### config.mk
export PLATFORM = asap7
export DESIGN_NAME = seg7_frame_reader
export DESIGN_NICKNAME = d
export VERILOG_FILES = /design/src/rtl/seg7_frame_reader.sv
export SDC_FILE = /design/constraint.sdc
export NUM_CORES = 1
export LEC_CHECK = 0
export BUFFER_PORTS_ARGS = -buffer_cell BUFx4_ASAP7_75t_R
export CAP_MARGIN = 25
export CORE_ASPECT_RATIO = 0.5
export CORE_MARGIN = 1
export CORE_UTILIZATION = 50
export CORNER = WC
export CTS_CLUSTER_DIAMETER = 20
export DETAILED_ROUTE_END_ITERATION = 6
export GPL_TIMING_DRIVEN = 0
export PLACE_DENSITY = 0.71
export SLEW_MARGIN = 20
export SYNTH_ARGS = -nofsm -noshare
export SYNTH_HDL_FRONTEND = slang
export SYNTH_SLANG_ARGS = --single-unit
### constraint.sdc
# times in ps, capacitances in fF
create_clock -name clk -period 900 [get_ports clk]
set_clock_uncertainty 15 [all_clocks]
set_input_delay 0 -clock clk [delete_from_list [all_inputs] [get_ports clk]]
set_output_delay 0 -clock clk [all_outputs]
set_load 5 [all_outputs]
### src/rtl/seg7_frame_reader.sv
// Recovers hex nibbles from a multiplexed active-low 7-segment bus and assembles
// one DIGITS-wide frame per complete in-order scan.
module seg7_frame_reader #(
    parameter int unsigned DIGITS        = 8,
    parameter int unsigned STABLE_CYCLES = 4
) (
    input  logic                  clk,
    input  logic                  rst,
    input  logic [6:0]            seg_n,
    input  logic [DIGITS-1:0]     an_n,
    output logic [4*DIGITS-1:0]   frame_data,
    output logic [DIGITS-1:0]     err_mask,
    output logic                  frame_valid,
    output logic                  busy
);

    localparam int unsigned CW = (STABLE_CYCLES > 1) ? $clog2(STABLE_CYCLES) : 1;
    localparam int unsigned IW = (DIGITS > 1) ? $clog2(DIGITS) : 1;
    localparam logic [CW-1:0] CNT_MAX  = CW'(STABLE_CYCLES - 1);
    localparam logic [IW-1:0] LAST_IDX = IW'(DIGITS - 1);

    typedef enum logic [1:0] {SYNC, COLLECT, DONE} state_t;

    state_t                state, state_d;
    logic [6:0]            s_seg;
    logic [DIGITS-1:0]     s_an;
    logic [CW-1:0]         cnt;
    logic                  captured;
    logic                  in_diff;
    logic                  capture;
    logic [IW-1:0]         dig_idx;
    logic [IW-1:0]         expect_idx, expect_d;
    logic [3:0]            nib;
    logic                  seg_err;
    logic                  store_en;
    logic                  publish;
    logic [4*DIGITS-1:0]   shadow_nib;
    logic [DIGITS-1:0]     shadow_err;

    assign in_diff = (seg_n != s_seg) || (an_n != s_an);
    assign capture = (cnt == CNT_MAX) && !captured && $onehot(~s_an);

    // Sampling stage and stability counter; a change of input re-arms capture.
    always_ff @(posedge clk) begin
        if (rst) begin
            s_seg    <= '1;
            s_an     <= '1;
            cnt      <= '0;
            captured <= 1'b0;
        end else begin
            s_seg <= seg_n;
            s_an  <= an_n;
            if (in_diff) begin
                cnt      <= '0;
                captured <= 1'b0;
            end else begin
                if (cnt != CNT_MAX) cnt <= cnt + CW'(1);
                if (capture) captured <= 1'b1;
            end
        end
    end

    always_comb begin
        dig_idx = '0;
        for (int unsigned i = 0; i < DIGITS; i++) begin
            if (!s_an[i]) dig_idx = IW'(i);
        end
    end

    // Active-low segment pattern (g..a) to hex nibble.
    always_comb begin
        nib     = 4'h0;
        seg_err = 1'b0;
        case (s_seg)
            7'b1000000: nib = 4'h0;
            7'b1111001: nib = 4'h1;
            7'b0100100: nib = 4'h2;
            7'b0110000: nib = 4'h3;
            7'b0011001: nib = 4'h4;
            7'b0010010: nib = 4'h5;
            7'b0000010: nib = 4'h6;
            7'b1111000: nib = 4'h7;
            7'b0000000: nib = 4'h8;
            7'b0011000: nib = 4'h9;
            7'b0001000: nib = 4'hA;
            7'b0000011: nib = 4'hB;
            7'b1000110: nib = 4'hC;
            7'b0100001: nib = 4'hD;
            7'b0000110: nib = 4'hE;
            7'b0001110: nib = 4'hF;
            default:    seg_err = 1'b1;
        endcase
    end

    always_ff @(posedge clk) begin
        if (rst) state <= SYNC;
        else     state <= state_d;
    end

    // Frame sequencing; out-of-order digits abandon the frame, digit 0 restarts it.
    always_comb begin
        state_d  = state;
        expect_d = expect_idx;
        store_en = 1'b0;
        publish  = 1'b0;
        case (state)
            SYNC: begin
                if (capture && dig_idx == '0) begin
                    store_en = 1'b1;
                    expect_d = IW'(1);
                    state_d  = COLLECT;
                end
            end
            COLLECT: begin
                if (capture) begin
                    if (dig_idx == expect_idx) begin
                        store_en = 1'b1;
                        expect_d = expect_idx + IW'(1);
                        if (dig_idx == LAST_IDX) state_d = DONE;
                    end else if (dig_idx == '0) begin
                        store_en = 1'b1;
                        expect_d = IW'(1);
                    end else begin
                        state_d = SYNC;
                    end
                end
            end
            DONE: begin
                publish = 1'b1;
                state_d = SYNC;
                if (capture && dig_idx == '0) begin
                    store_en = 1'b1;
                    expect_d = IW'(1);
                    state_d  = COLLECT;
                end
            end
            default: state_d = SYNC;
        endcase
    end

    always_ff @(posedge clk) begin
        if (rst) begin
            expect_idx  <= '0;
            shadow_nib  <= '0;
            shadow_err  <= '0;
            frame_data  <= '0;
            err_mask    <= '0;
            frame_valid <= 1'b0;
            busy        <= 1'b0;
        end else begin
            expect_idx  <= expect_d;
            frame_valid <= publish;
            busy        <= (state_d != SYNC);
            if (publish) begin
                frame_data <= shadow_nib;
                err_mask   <= shadow_err;
            end
            for (int unsigned i = 0; i < DIGITS; i++) begin
                if (store_en && dig_idx == IW'(i)) begin
                    shadow_nib[4*i +: 4] <= nib;
                    shadow_err[i]        <= seg_err;
                end
            end
        end
    end

endmodule

==> flow_results.xml, run 1 <==
<?xml version="1.0" encoding="UTF-8"?>
<metrics>
  <group name="clock_network">
    <metric name="htreeDepth" unit="">3</metric>
    <metric name="clock_sink_count" unit="">105</metric>
    <metric name="postCtsSetupBuffers" unit="">0</metric>
    <metric name="ctsLongestPathBuffers" unit="">2</metric>
    <metric name="clkTransAtPathRegs" unit="ps">50</metric>
    <metric name="ctsRootBufferMaster" unit="">BUFx4_ASAP7_75t_R</metric>
    <metric name="clock_insertion_delay_at_the_later_pin_of_the_skew_report" unit="ps">100</metric>
    <metric name="numCtsBuffers" unit="">9</metric>
    <metric name="cts_tree" unit="">built</metric>
  </group>
  <group name="power">
    <metric name="ir_worst_vdd" unit="V">0.0006956</metric>
    <metric name="static-leakage-power" unit="nW">1311</metric>
    <metric name="total_power" unit="mW">0.1924</metric>
    <metric name="powerDensity" unit="nW/um^2">2080</metric>
  </group>
  <group name="place">
    <metric name="port_buffers" unit="">58</metric>
    <metric name="place_inst" unit="">746</metric>
    <metric name="finalWeightedCongestion" unit="">0.5546</metric>
    <metric name="detailed_place_hpwl" unit="um">1105</metric>
  </group>
  <group name="routing">
    <metric name="routed-via-count" unit="">5736</metric>
    <metric name="number_of_antenna_violating_nets_in_the_routed_design" unit="">0</metric>
    <metric name="wl_m4" unit="um">144</metric>
    <metric name="drt-initial-drc-count" unit="">103</metric>
    <metric name="drt_pre_antenna_iters" unit="">4</metric>
    <metric name="detail_route.wl_per_cell" unit="um">1.910</metric>
    <metric name="wl_m3" unit="um">709</metric>
    <metric name="m2Wirelength" unit="um">667</metric>
    <metric name="detail_route.wirelength" unit="um">1549</metric>
    <metric name="viasPerCell" unit="">7.073</metric>
    <metric name="drc" unit="">0</metric>
  </group>
  <group name="finish">
    <metric name="synthToLayoutAreaGrowth" unit="%">17.59</metric>
    <metric name="n_antenna_cell" unit="">0</metric>
    <metric name="final.fill_count" unit="">799</metric>
    <metric name="final_nets" unit="">759</metric>
    <metric name="multiInputGateArea" unit="sq um">38.53</metric>
    <metric name="fin_cells" unit="">811</metric>
    <metric name="sequential_area" unit="sq um">30.62</metric>
    <metric name="layout-drive-gt1-share" unit="%">43.51</metric>
  </group>
  <group name="worst_setup_path">
    <metric name="required" unit="ps">965</metric>
    <metric name="kind_of_end_point_of_the_critical_path" unit="">flip-flop</metric>
    <metric name="critPathMaxFanout" unit="">10</metric>
    <metric name="worstPathArrival" unit="ps">646</metric>
    <metric name="crit_type" unit="">flip-flop to flip-flop</metric>
    <metric name="start_kind" unit="">flip-flop</metric>
  </group>
  <group name="synth">
    <metric name="synth_instances" unit="">624</metric>
    <metric name="synth_seq_area_share" unit="%">38.92</metric>
    <metric name="synth_warnings" unit="">1</metric>
    <metric name="postSynth.asyncResetShare" unit="%">0</metric>
    <metric name="postSynthRegisterBits" unit="">105</metric>
    <metric name="synthDistinctLibCells" unit="">36</metric>
    <metric name="synthFlopType" unit="">DFFHQNx1_ASAP7_75t_R</metric>
    <metric name="postSynthAreaPerCell" unit="sq um">0.1261</metric>
    <metric name="netlist_area" unit="sq um">78.66</metric>
    <metric name="syn-num-nets" unit="">641</metric>
  </group>
  <group name="sta">
    <metric name="final.min_clock_period" unit="ps">581.2</metric>
    <metric name="worst_pin_slew" unit="ps">121.4</metric>
    <metric name="timing_max_transition_violations_final" unit="">0</metric>
    <metric name="slew_headroom" unit="%">62.07</metric>
    <metric name="fin_setup_tns" unit="ps">0</metric>
    <metric name="final.period_utilization" unit="%">64.57</metric>
    <metric name="setup_violations" unit="">0</metric>
    <metric name="rsz0062_at_grt" unit="">no</metric>
    <metric name="final_hold_viol_count" unit="">0</metric>
    <metric name="max_clock_freq" unit="MHz">1721</metric>
    <metric name="fin_hold_ws" unit="ps">7.717</metric>
  </group>
  <group name="die">
    <metric name="initial_cell_density_of_the_core" unit="%">51.56</metric>
    <metric name="placeableCoreArea" unit="sq um">152.6</metric>
    <metric name="die_width" unit="um">19.74</metric>
    <metric name="die_h" unit="um">10.87</metric>
    <metric name="num_io_pins" unit="">59</metric>
    <metric name="die-area" unit="sq um">214.5</metric>
    <metric name="rows" unit="">32</metric>
  </group>
  <group name="run_status">
    <metric name="run_status" unit="">finished, final reports clean</metric>
  </group>
  <group name="hold_path">
    <metric name="worstHoldPathType" unit="">input port to flip-flop</metric>
  </group>
  <group name="global_route">
    <metric name="grt_pass1_wl" unit="um">2455</metric>
    <metric name="track_usage" unit="%">8.843</metric>
    <metric name="first_global_vias" unit="">5070</metric>
    <metric name="overflow" unit="">0</metric>
    <metric name="grt_max_degree" unit="">20</metric>
  </group>
  <group name="run">
    <metric name="timing.max_cap.violations" unit="">0</metric>
  </group>
</metrics>
==> kinds of logic after synthesis <==
family                    share of synthesized area (%)
and+or+nand+nor                                   25.93
buffers and inverters                             12.09
AOI/OAI and AO/OA                                 19.15
DFF                                               38.92
xor gates and xnor gates                          3.911
==> cell usage after synthesis, drive strengths merged (5+ instances only) <==
| master | n | share of area [%] |
|---|---|---|
| AND2 | 10 | 1.1 |
| AND3 | 26 | 2.9 |
| AND4 | 23 | 3.0 |
| AO21 | 44 | 5.0 |
| AO32 | 5 | 0.74 |
| AOI21 | 11 | 1.6 |
| AOI211 | 11 | 2.4 |
| BUF | 83 | 8.1 |
| DFFHQN | 105 | 39 |
| INV | 72 | 4.0 |
| NAND2 | 44 | 5.0 |
| NOR2 | 29 | 3.2 |
| NOR3 | 6 | 1.4 |
| OA21 | 12 | 1.6 |
| OA211 | 42 | 6.2 |
| OR2 | 23 | 2.6 |
| OR3 | 22 | 2.4 |
| OR4 | 20 | 2.6 |
| OR5 | 7 | 1.0 |
| XNOR2 | 18 | 3.7 |
==> layout make-up <==
class | instances | share of cell area [%]
sequential | 105 | 33.10
tap | 64 | 2.018
multi-input combinational | 364 | 41.66
inverter | 72 | 3.405
clock buffer | 10 | 1.072
clock inverter | 6 | 1.608
timing repair buffer | 107 | 10.26
buffer | 83 | 6.873
==> path summary, 6_finish.rpt <==
path / startpoint / endpoint / slack [ps] / cells past startpoint
setup / recovery: s_an[4] / shadow_err[2] / 319 / 9
hold / removal: an_n[0] / s_an[0] / 8 / 5
setup reg to reg: s_an[4] / shadow_err[2] / 319 / 9
hold reg to reg: cnt[1] / cnt[1] / 67 / 1
==> per-layer routing <==
metal / part of all wire [%] / track usage [%]
M3: 46 / 16.48
M6: 0 / 0
M4: 9.3 / 2.631
M5: 1.7 / 1.729
M7: 0 / 0
M2: 43 / 22.26
==> state kept, by name, indices dropped and copies added (netlist names) <==
register,count
busy,1
captured,1
cnt,2
err_mask,8
expect_idx,3
frame_data,32
frame_valid,1
s_an,8
s_seg,7
shadow_err,8
shadow_nib,32
state,2
==> critical path: stages (launching register included) <==
cell and delay [ps]:
DFFHQNx1_ASAP7_75t_R 93, BUFx4f_ASAP7_75t_R 45, OR4x1_ASAP7_75t_R 60, OR4x1_ASAP7_75t_R 61
AND4x2_ASAP7_75t_R 34, OR3x1_ASAP7_75t_R 60, AOI211x1_ASAP7_75t_R 44, BUFx3_ASAP7_75t_R 62
AND4x1_ASAP7_75t_R 55, AO21x2_ASAP7_75t_R 27
==> stage by stage <==
step | worst slack, ps | area [sq um] | util, %
detailed placement | 332.3 | 86.44 | 56.66
floorplan | 361.8 | 78.66 | -
global placement | 334.1 | 86.44 | 56.66
finish | 318.8 | 92.50 | 60.63
global route | 300.6 | 92.50 | 60.63
CTS | 322.9 | 92.35 | 60.53
==> power breakdown <==
part	internal, mW	total [mW]	switching [mW]	leakage (nW)
clock	0.0194	0.0592	0.0398	27.8
combinational	0.0113	0.0243	0.0120	1010
sequential	0.108	0.109	0.000419	274
==> what timing repair did <==
| item | 4_1_cts | 5_1_grt |
|---|---|---|
| endpoints found under the setup margin | 0 | 0 |
| hold buffers | 47 | 2 |
| resized for setup | 0 | 0 |
| hold endpoints to repair | 19 | 1 |
==> layout by cell type (no fill, tap or decap), types with 2 or more instances in the layout <==
master | Yosys | routed
AOI21x1_ASAP7_75t_R | 11 | 11
AO211x2_ASAP7_75t_R | 2 | 2
BUFx4f_ASAP7_75t_R | 2 | 2
OR4x1_ASAP7_75t_R | 20 | 20
OR3x1_ASAP7_75t_R | 22 | 22
NAND3x1_ASAP7_75t_R | 2 | 2
DFFHQNx1_ASAP7_75t_R | 105 | 105
AND3x1_ASAP7_75t_R | 26 | 26
AO32x1_ASAP7_75t_R | 5 | 5
AO21x2_ASAP7_75t_R | 6 | 6
BUFx4_ASAP7_75t_R | 0 | 67
OR5x1_ASAP7_75t_R | 7 | 7
OR2x2_ASAP7_75t_R | 23 | 23
AO21x1_ASAP7_75t_R | 38 | 38
AND5x1_ASAP7_75t_R | 2 | 2
AOI211x1_ASAP7_75t_R | 11 | 11
INVx5_ASAP7_75t_R | 0 | 2
AND4x1_ASAP7_75t_R | 22 | 22
BUFx3_ASAP7_75t_R | 5 | 5
NAND2x1_ASAP7_75t_R | 43 | 43
AND2x2_ASAP7_75t_R | 10 | 10
INVx1_ASAP7_75t_R | 72 | 72
NOR2x1_ASAP7_75t_R | 29 | 29
OA21x2_ASAP7_75t_R | 12 | 12
BUFx6f_ASAP7_75t_R | 2 | 2
XNOR2x1_ASAP7_75t_R | 2 | 2
BUFx2_ASAP7_75t_R | 74 | 124
OA211x2_ASAP7_75t_R | 42 | 42
CKINVDCx5p33_ASAP7_75t_R | 0 | 3
XNOR2x2_ASAP7_75t_R | 16 | 16
NOR3x1_ASAP7_75t_R | 5 | 5
Power figures use the tool's default switching activity.
==> run 2: changes to the inputs <==
ABC_AREA = 1   (was not set)
PLACE_DENSITY = 0.74   (was 0.71)
clock period = 530 ps   (was 900 ps; I/O delays follow)
==> run 2 against run 1 <==
Compared with the run above:
- the flow now finishes with violations (setup timing)
- count of clock-buffer cells in the layout is the same
- first-iteration DRC count is 4.9% higher
- combinational power up 94%
- synthesized cell count is 1.4% lower
- area after synthesis is 0.11% higher
- via count down 2.5%
- largest power group unchanged
==> flow_results.xml, run 2 <==
<?xml version="1.0" encoding="UTF-8"?>
<metrics>
  <group name="run_status">
    <metric name="run_status" unit="">finished with violations</metric>
    <metric name="failed_checks" unit="">setup timing</metric>
  </group>
  <group name="synth">
    <metric name="netlist.top_cell.by_area" unit="">DFFHQNx1_ASAP7_75t_R</metric>
    <metric name="postSynthAreaPerCell" unit="sq um">0.1280</metric>
    <metric name="postSynthRegisterBits" unit="">105</metric>
    <metric name="netlist_area" unit="sq um">78.75</metric>
    <metric name="synth_instances" unit="">615</metric>
    <metric name="syn-num-nets" unit="">632</metric>
    <metric name="synthFlopType" unit="">DFFHQNx1_ASAP7_75t_R</metric>
    <metric name="netlist.area_leader.share" unit="%">38.88</metric>
    <metric name="postSynth.asyncResetShare" unit="%">0</metric>
    <metric name="synth_most_common_cell" unit="">DFFHQNx1_ASAP7_75t_R</metric>
    <metric name="synthDistinctLibCells" unit="">33</metric>
    <metric name="synth.area.top_cells" unit="">DFFHQNx1_ASAP7_75t_R, AOI21x1_ASAP7_75t_R, OAI21x1_ASAP7_75t_R, INVx1_ASAP7_75t_R, OA21x2_ASAP7_75t_R</metric>
    <metric name="synth_warnings" unit="">1</metric>
    <metric name="synth_seq_area_share" unit="%">38.88</metric>
    <metric name="netlist_top_cells_count" unit="">DFFHQNx1_ASAP7_75t_R, INVx1_ASAP7_75t_R, AOI21x1_ASAP7_75t_R</metric>
  </group>
  <group name="worst_setup_path">
    <metric name="setup.worst_path.end" unit="">shadow_err[4]</metric>
    <metric name="kind_of_end_point_of_the_critical_path" unit="">flip-flop</metric>
    <metric name="required" unit="ps">594</metric>
    <metric name="critPathMaxFanout" unit="">7</metric>
    <metric name="reg2reg_depth" unit="">13</metric>
    <metric name="reg2reg_launch_point" unit="">s_an[1]</metric>
    <metric name="crit-reg2reg-capture" unit="">shadow_err[4]</metric>
    <metric name="crit_type" unit="">flip-flop to flip-flop</metric>
    <metric name="start_kind" unit="">flip-flop</metric>
    <metric name="r2r_setup_slack" unit="ps">-28</metric>
    <metric name="critical_path.startpoint" unit="">s_an[1]</metric>
    <metric name="worstPathArrival" unit="ps">622</metric>
  </group>
  <group name="die">
    <metric name="rows" unit="">32</metric>
    <metric name="die_h" unit="um">10.87</metric>
    <metric name="die-area" unit="sq um">214.7</metric>
    <metric name="die_width" unit="um">19.75</metric>
    <metric name="placeableCoreArea" unit="sq um">153.0</metric>
    <metric name="initial_cell_density_of_the_core" unit="%">51.46</metric>
    <metric name="num_io_pins" unit="">59</metric>
  </group>
  <group name="place">
    <metric name="port_buffers" unit="">58</metric>
    <metric name="dpl-instance-area" unit="sq um">86.61</metric>
    <metric name="detailed_place_hpwl" unit="um">1076</metric>
    <metric name="finalWeightedCongestion" unit="">0.5648</metric>
  </group>
  <group name="routing">
    <metric name="drt_pre_antenna_iters" unit="">4</metric>
    <metric name="number_of_antenna_violating_nets_in_the_routed_design" unit="">0</metric>
    <metric name="viasPerCell" unit="">6.696</metric>
    <metric name="m2Wirelength" unit="um">623</metric>
    <metric name="detail_route.wl_per_cell" unit="um">1.795</metric>
    <metric name="detail_route.wirelength" unit="um">1499</metric>
    <metric name="drt-initial-drc-count" unit="">108</metric>
    <metric name="wl_m4" unit="um">141</metric>
    <metric name="routed-via-count" unit="">5591</metric>
    <metric name="wl_m3" unit="um">707</metric>
    <metric name="drc" unit="">0</metric>
  </group>
  <group name="finish">
    <metric name="layout.cells.most_common" unit="">DFFHQNx1_ASAP7_75t_R</metric>
    <metric name="most-common-layout-cells" unit="">DFFHQNx1_ASAP7_75t_R, INVx1_ASAP7_75t_R, BUFx2_ASAP7_75t_R</metric>
    <metric name="layout-drive-gt1-share" unit="%">39.43</metric>
    <metric name="largest_registers" unit="">frame_data (32), shadow_nib (32)</metric>
    <metric name="n_antenna_cell" unit="">0</metric>
    <metric name="stdcell_area" unit="sq um">96.58</metric>
    <metric name="final.fill_count" unit="">764</metric>
    <metric name="final_nets" unit="">783</metric>
    <metric name="synthToLayoutAreaGrowth" unit="%">22.64</metric>
    <metric name="layout.core_utilization" unit="%">63.11</metric>
  </group>
  <group name="sta">
    <metric name="max_clock_freq" unit="MHz">1793</metric>
    <metric name="rsz0062_at_grt" unit="">yes</metric>
    <metric name="worst_slack" unit="ps">-27.82</metric>
    <metric name="final.min_clock_period" unit="ps">557.8</metric>
    <metric name="timing_max_transition_violations_final" unit="">0</metric>
    <metric name="worst_pin_slew" unit="ps">185.4</metric>
    <metric name="final.period_utilization" unit="%">105.2</metric>
    <metric name="slew_headroom" unit="%">42.05</metric>
    <metric name="fin_hold_ws" unit="ps">5.415</metric>
    <metric name="final_hold_viol_count" unit="">0</metric>
    <metric name="setup_violations" unit="">43</metric>
  </group>
  <group name="global_route">
    <metric name="track_usage" unit="%">8.825</metric>
    <metric name="grt_pass1_wl" unit="um">2477</metric>
    <metric name="grt_max_degree" unit="">20</metric>
    <metric name="first_global_vias" unit="">5282</metric>
    <metric name="overflow" unit="">0</metric>
  </group>
  <group name="clock_network">
    <metric name="clock_sink_count" unit="">105</metric>
    <metric name="numCtsBuffers" unit="">9</metric>
    <metric name="cts_tree" unit="">built</metric>
    <metric name="clkTransAtPathRegs" unit="ps">50</metric>
    <metric name="clock_insertion_delay_at_the_later_pin_of_the_skew_report" unit="ps">100</metric>
    <metric name="htreeDepth" unit="">3</metric>
    <metric name="ctsRootBufferMaster" unit="">BUFx4_ASAP7_75t_R</metric>
    <metric name="ctsLongestPathBuffers" unit="">2</metric>
  </group>
  <group name="power">
    <metric name="powerDensity" unit="nW/um^2">3463</metric>
    <metric name="ir_worst_vdd" unit="V">0.001331</metric>
    <metric name="static-leakage-power" unit="nW">1356</metric>
  </group>
  <group name="run">
    <metric name="timing.max_cap.violations" unit="">0</metric>
  </group>
  <group name="hold_path">
    <metric name="worstHoldPathType" unit="">input port to flip-flop</metric>
  </group>
</metrics>
-- run 2: cells by family after synthesis --
group / count (synthesis) / synth area share, %
DFF: 105 / 38.88
buffers and inverters: 138 / 9.295
and+or+nand+nor: 156 / 20.44
xor gates and xnor gates: 14 / 2.888
AOI/OAI and AO/OA: 202 / 28.49
-- run 2: what timing repair did --
item                       CTS  global route
hold endpoints to repair    43             0
resized for setup           27            13
setup buffers               27             1
hold buffers                52             0
setup endpoints to repair   46            45
pin swaps                   23             6
cloned                       2             0
-- run 2: worst min path at each step --
stage,startpoint,to,slack [ps],depth (start not counted)
global placement,an_n[5],s_an[5],34,3
detailed placement,an_n[3],s_an[3],36,3
global route,seg_n[1],s_seg[1],0.4,5
floorplan,an_n[3],s_an[3],-7,2
CTS,seg_n[6],captured,5,5
finish,seg_n[1],s_seg[1],5,5
-- run 2: metrics by stage --
step	setup TNS (ps)	cells	total power, mW	worst slack (ps)
finish	-797.9	835	0.3345	-27.82
global route	-1556	835	0.3426	-43.85
CTS	-291.0	834	0.3337	-14.27
detailed placement	-4723	737	0.2317	-123.6
global placement	-4575	737	0.2313	-119.0
floorplan	-1025	615	0.2245	-35.54
-- run 2: metal layers --
| layer | share of wire, % | track usage (%) | vias to the layer above |
|---|---|---|---|
| M6 | 0 | 0 | 0 |
| M2 | 42 | 21.81 | 2986 |
| M7 | 0 | 0 | - |
| M1 | - | - | 2292 |
| M3 | 47 | 17.01 | 263 |
| M4 | 9.4 | 2.540 | 48 |
| M5 | 1.7 | 1.576 | 2 |
-- run 2: power breakdown --
part | total, mW | switching (mW) | internal (mW)
logic | 0.0471 | 0.0259 | 0.0201
registers | 0.185 | 0.00121 | 0.184
clock network | 0.102 | 0.0689 | 0.0331
total | 0.334 | 0.0960 | 0.237
-- run 2: final cells by class --
type,count,area [sq um],area share (%)
inverter,105,4.753,4.921
clock inverter,6,1.064,1.102
multi-input combinational,373,41.83,43.31
sequential,105,30.62,31.70
clock buffer,10,0.9914,1.027
buffer,33,3.076,3.185
timing repair buffer,139,12.38,12.82
tap,64,1.866,1.932
-- run 2: critical path, cell delays in order, from the launching register on --
cell                  delay, ps
DFFHQNx1_ASAP7_75t_R         90
BUFx6f_ASAP7_75t_R           41
XNOR2x1_ASAP7_75t_R          39
NOR2x1_ASAP7_75t_R           29
OAI21x1_ASAP7_75t_R          25
AOI21x1_ASAP7_75t_R          39
BUFx3_ASAP7_75t_R            37
NAND3x1_ASAP7_75t_R          14
NAND2x1_ASAP7_75t_R          37
NOR3x1_ASAP7_75t_R           50
INVx2_ASAP7_75t_R            32
NOR2x2_ASAP7_75t_R           34
OA21x2_ASAP7_75t_R           37
NOR2x1_ASAP7_75t_R           15
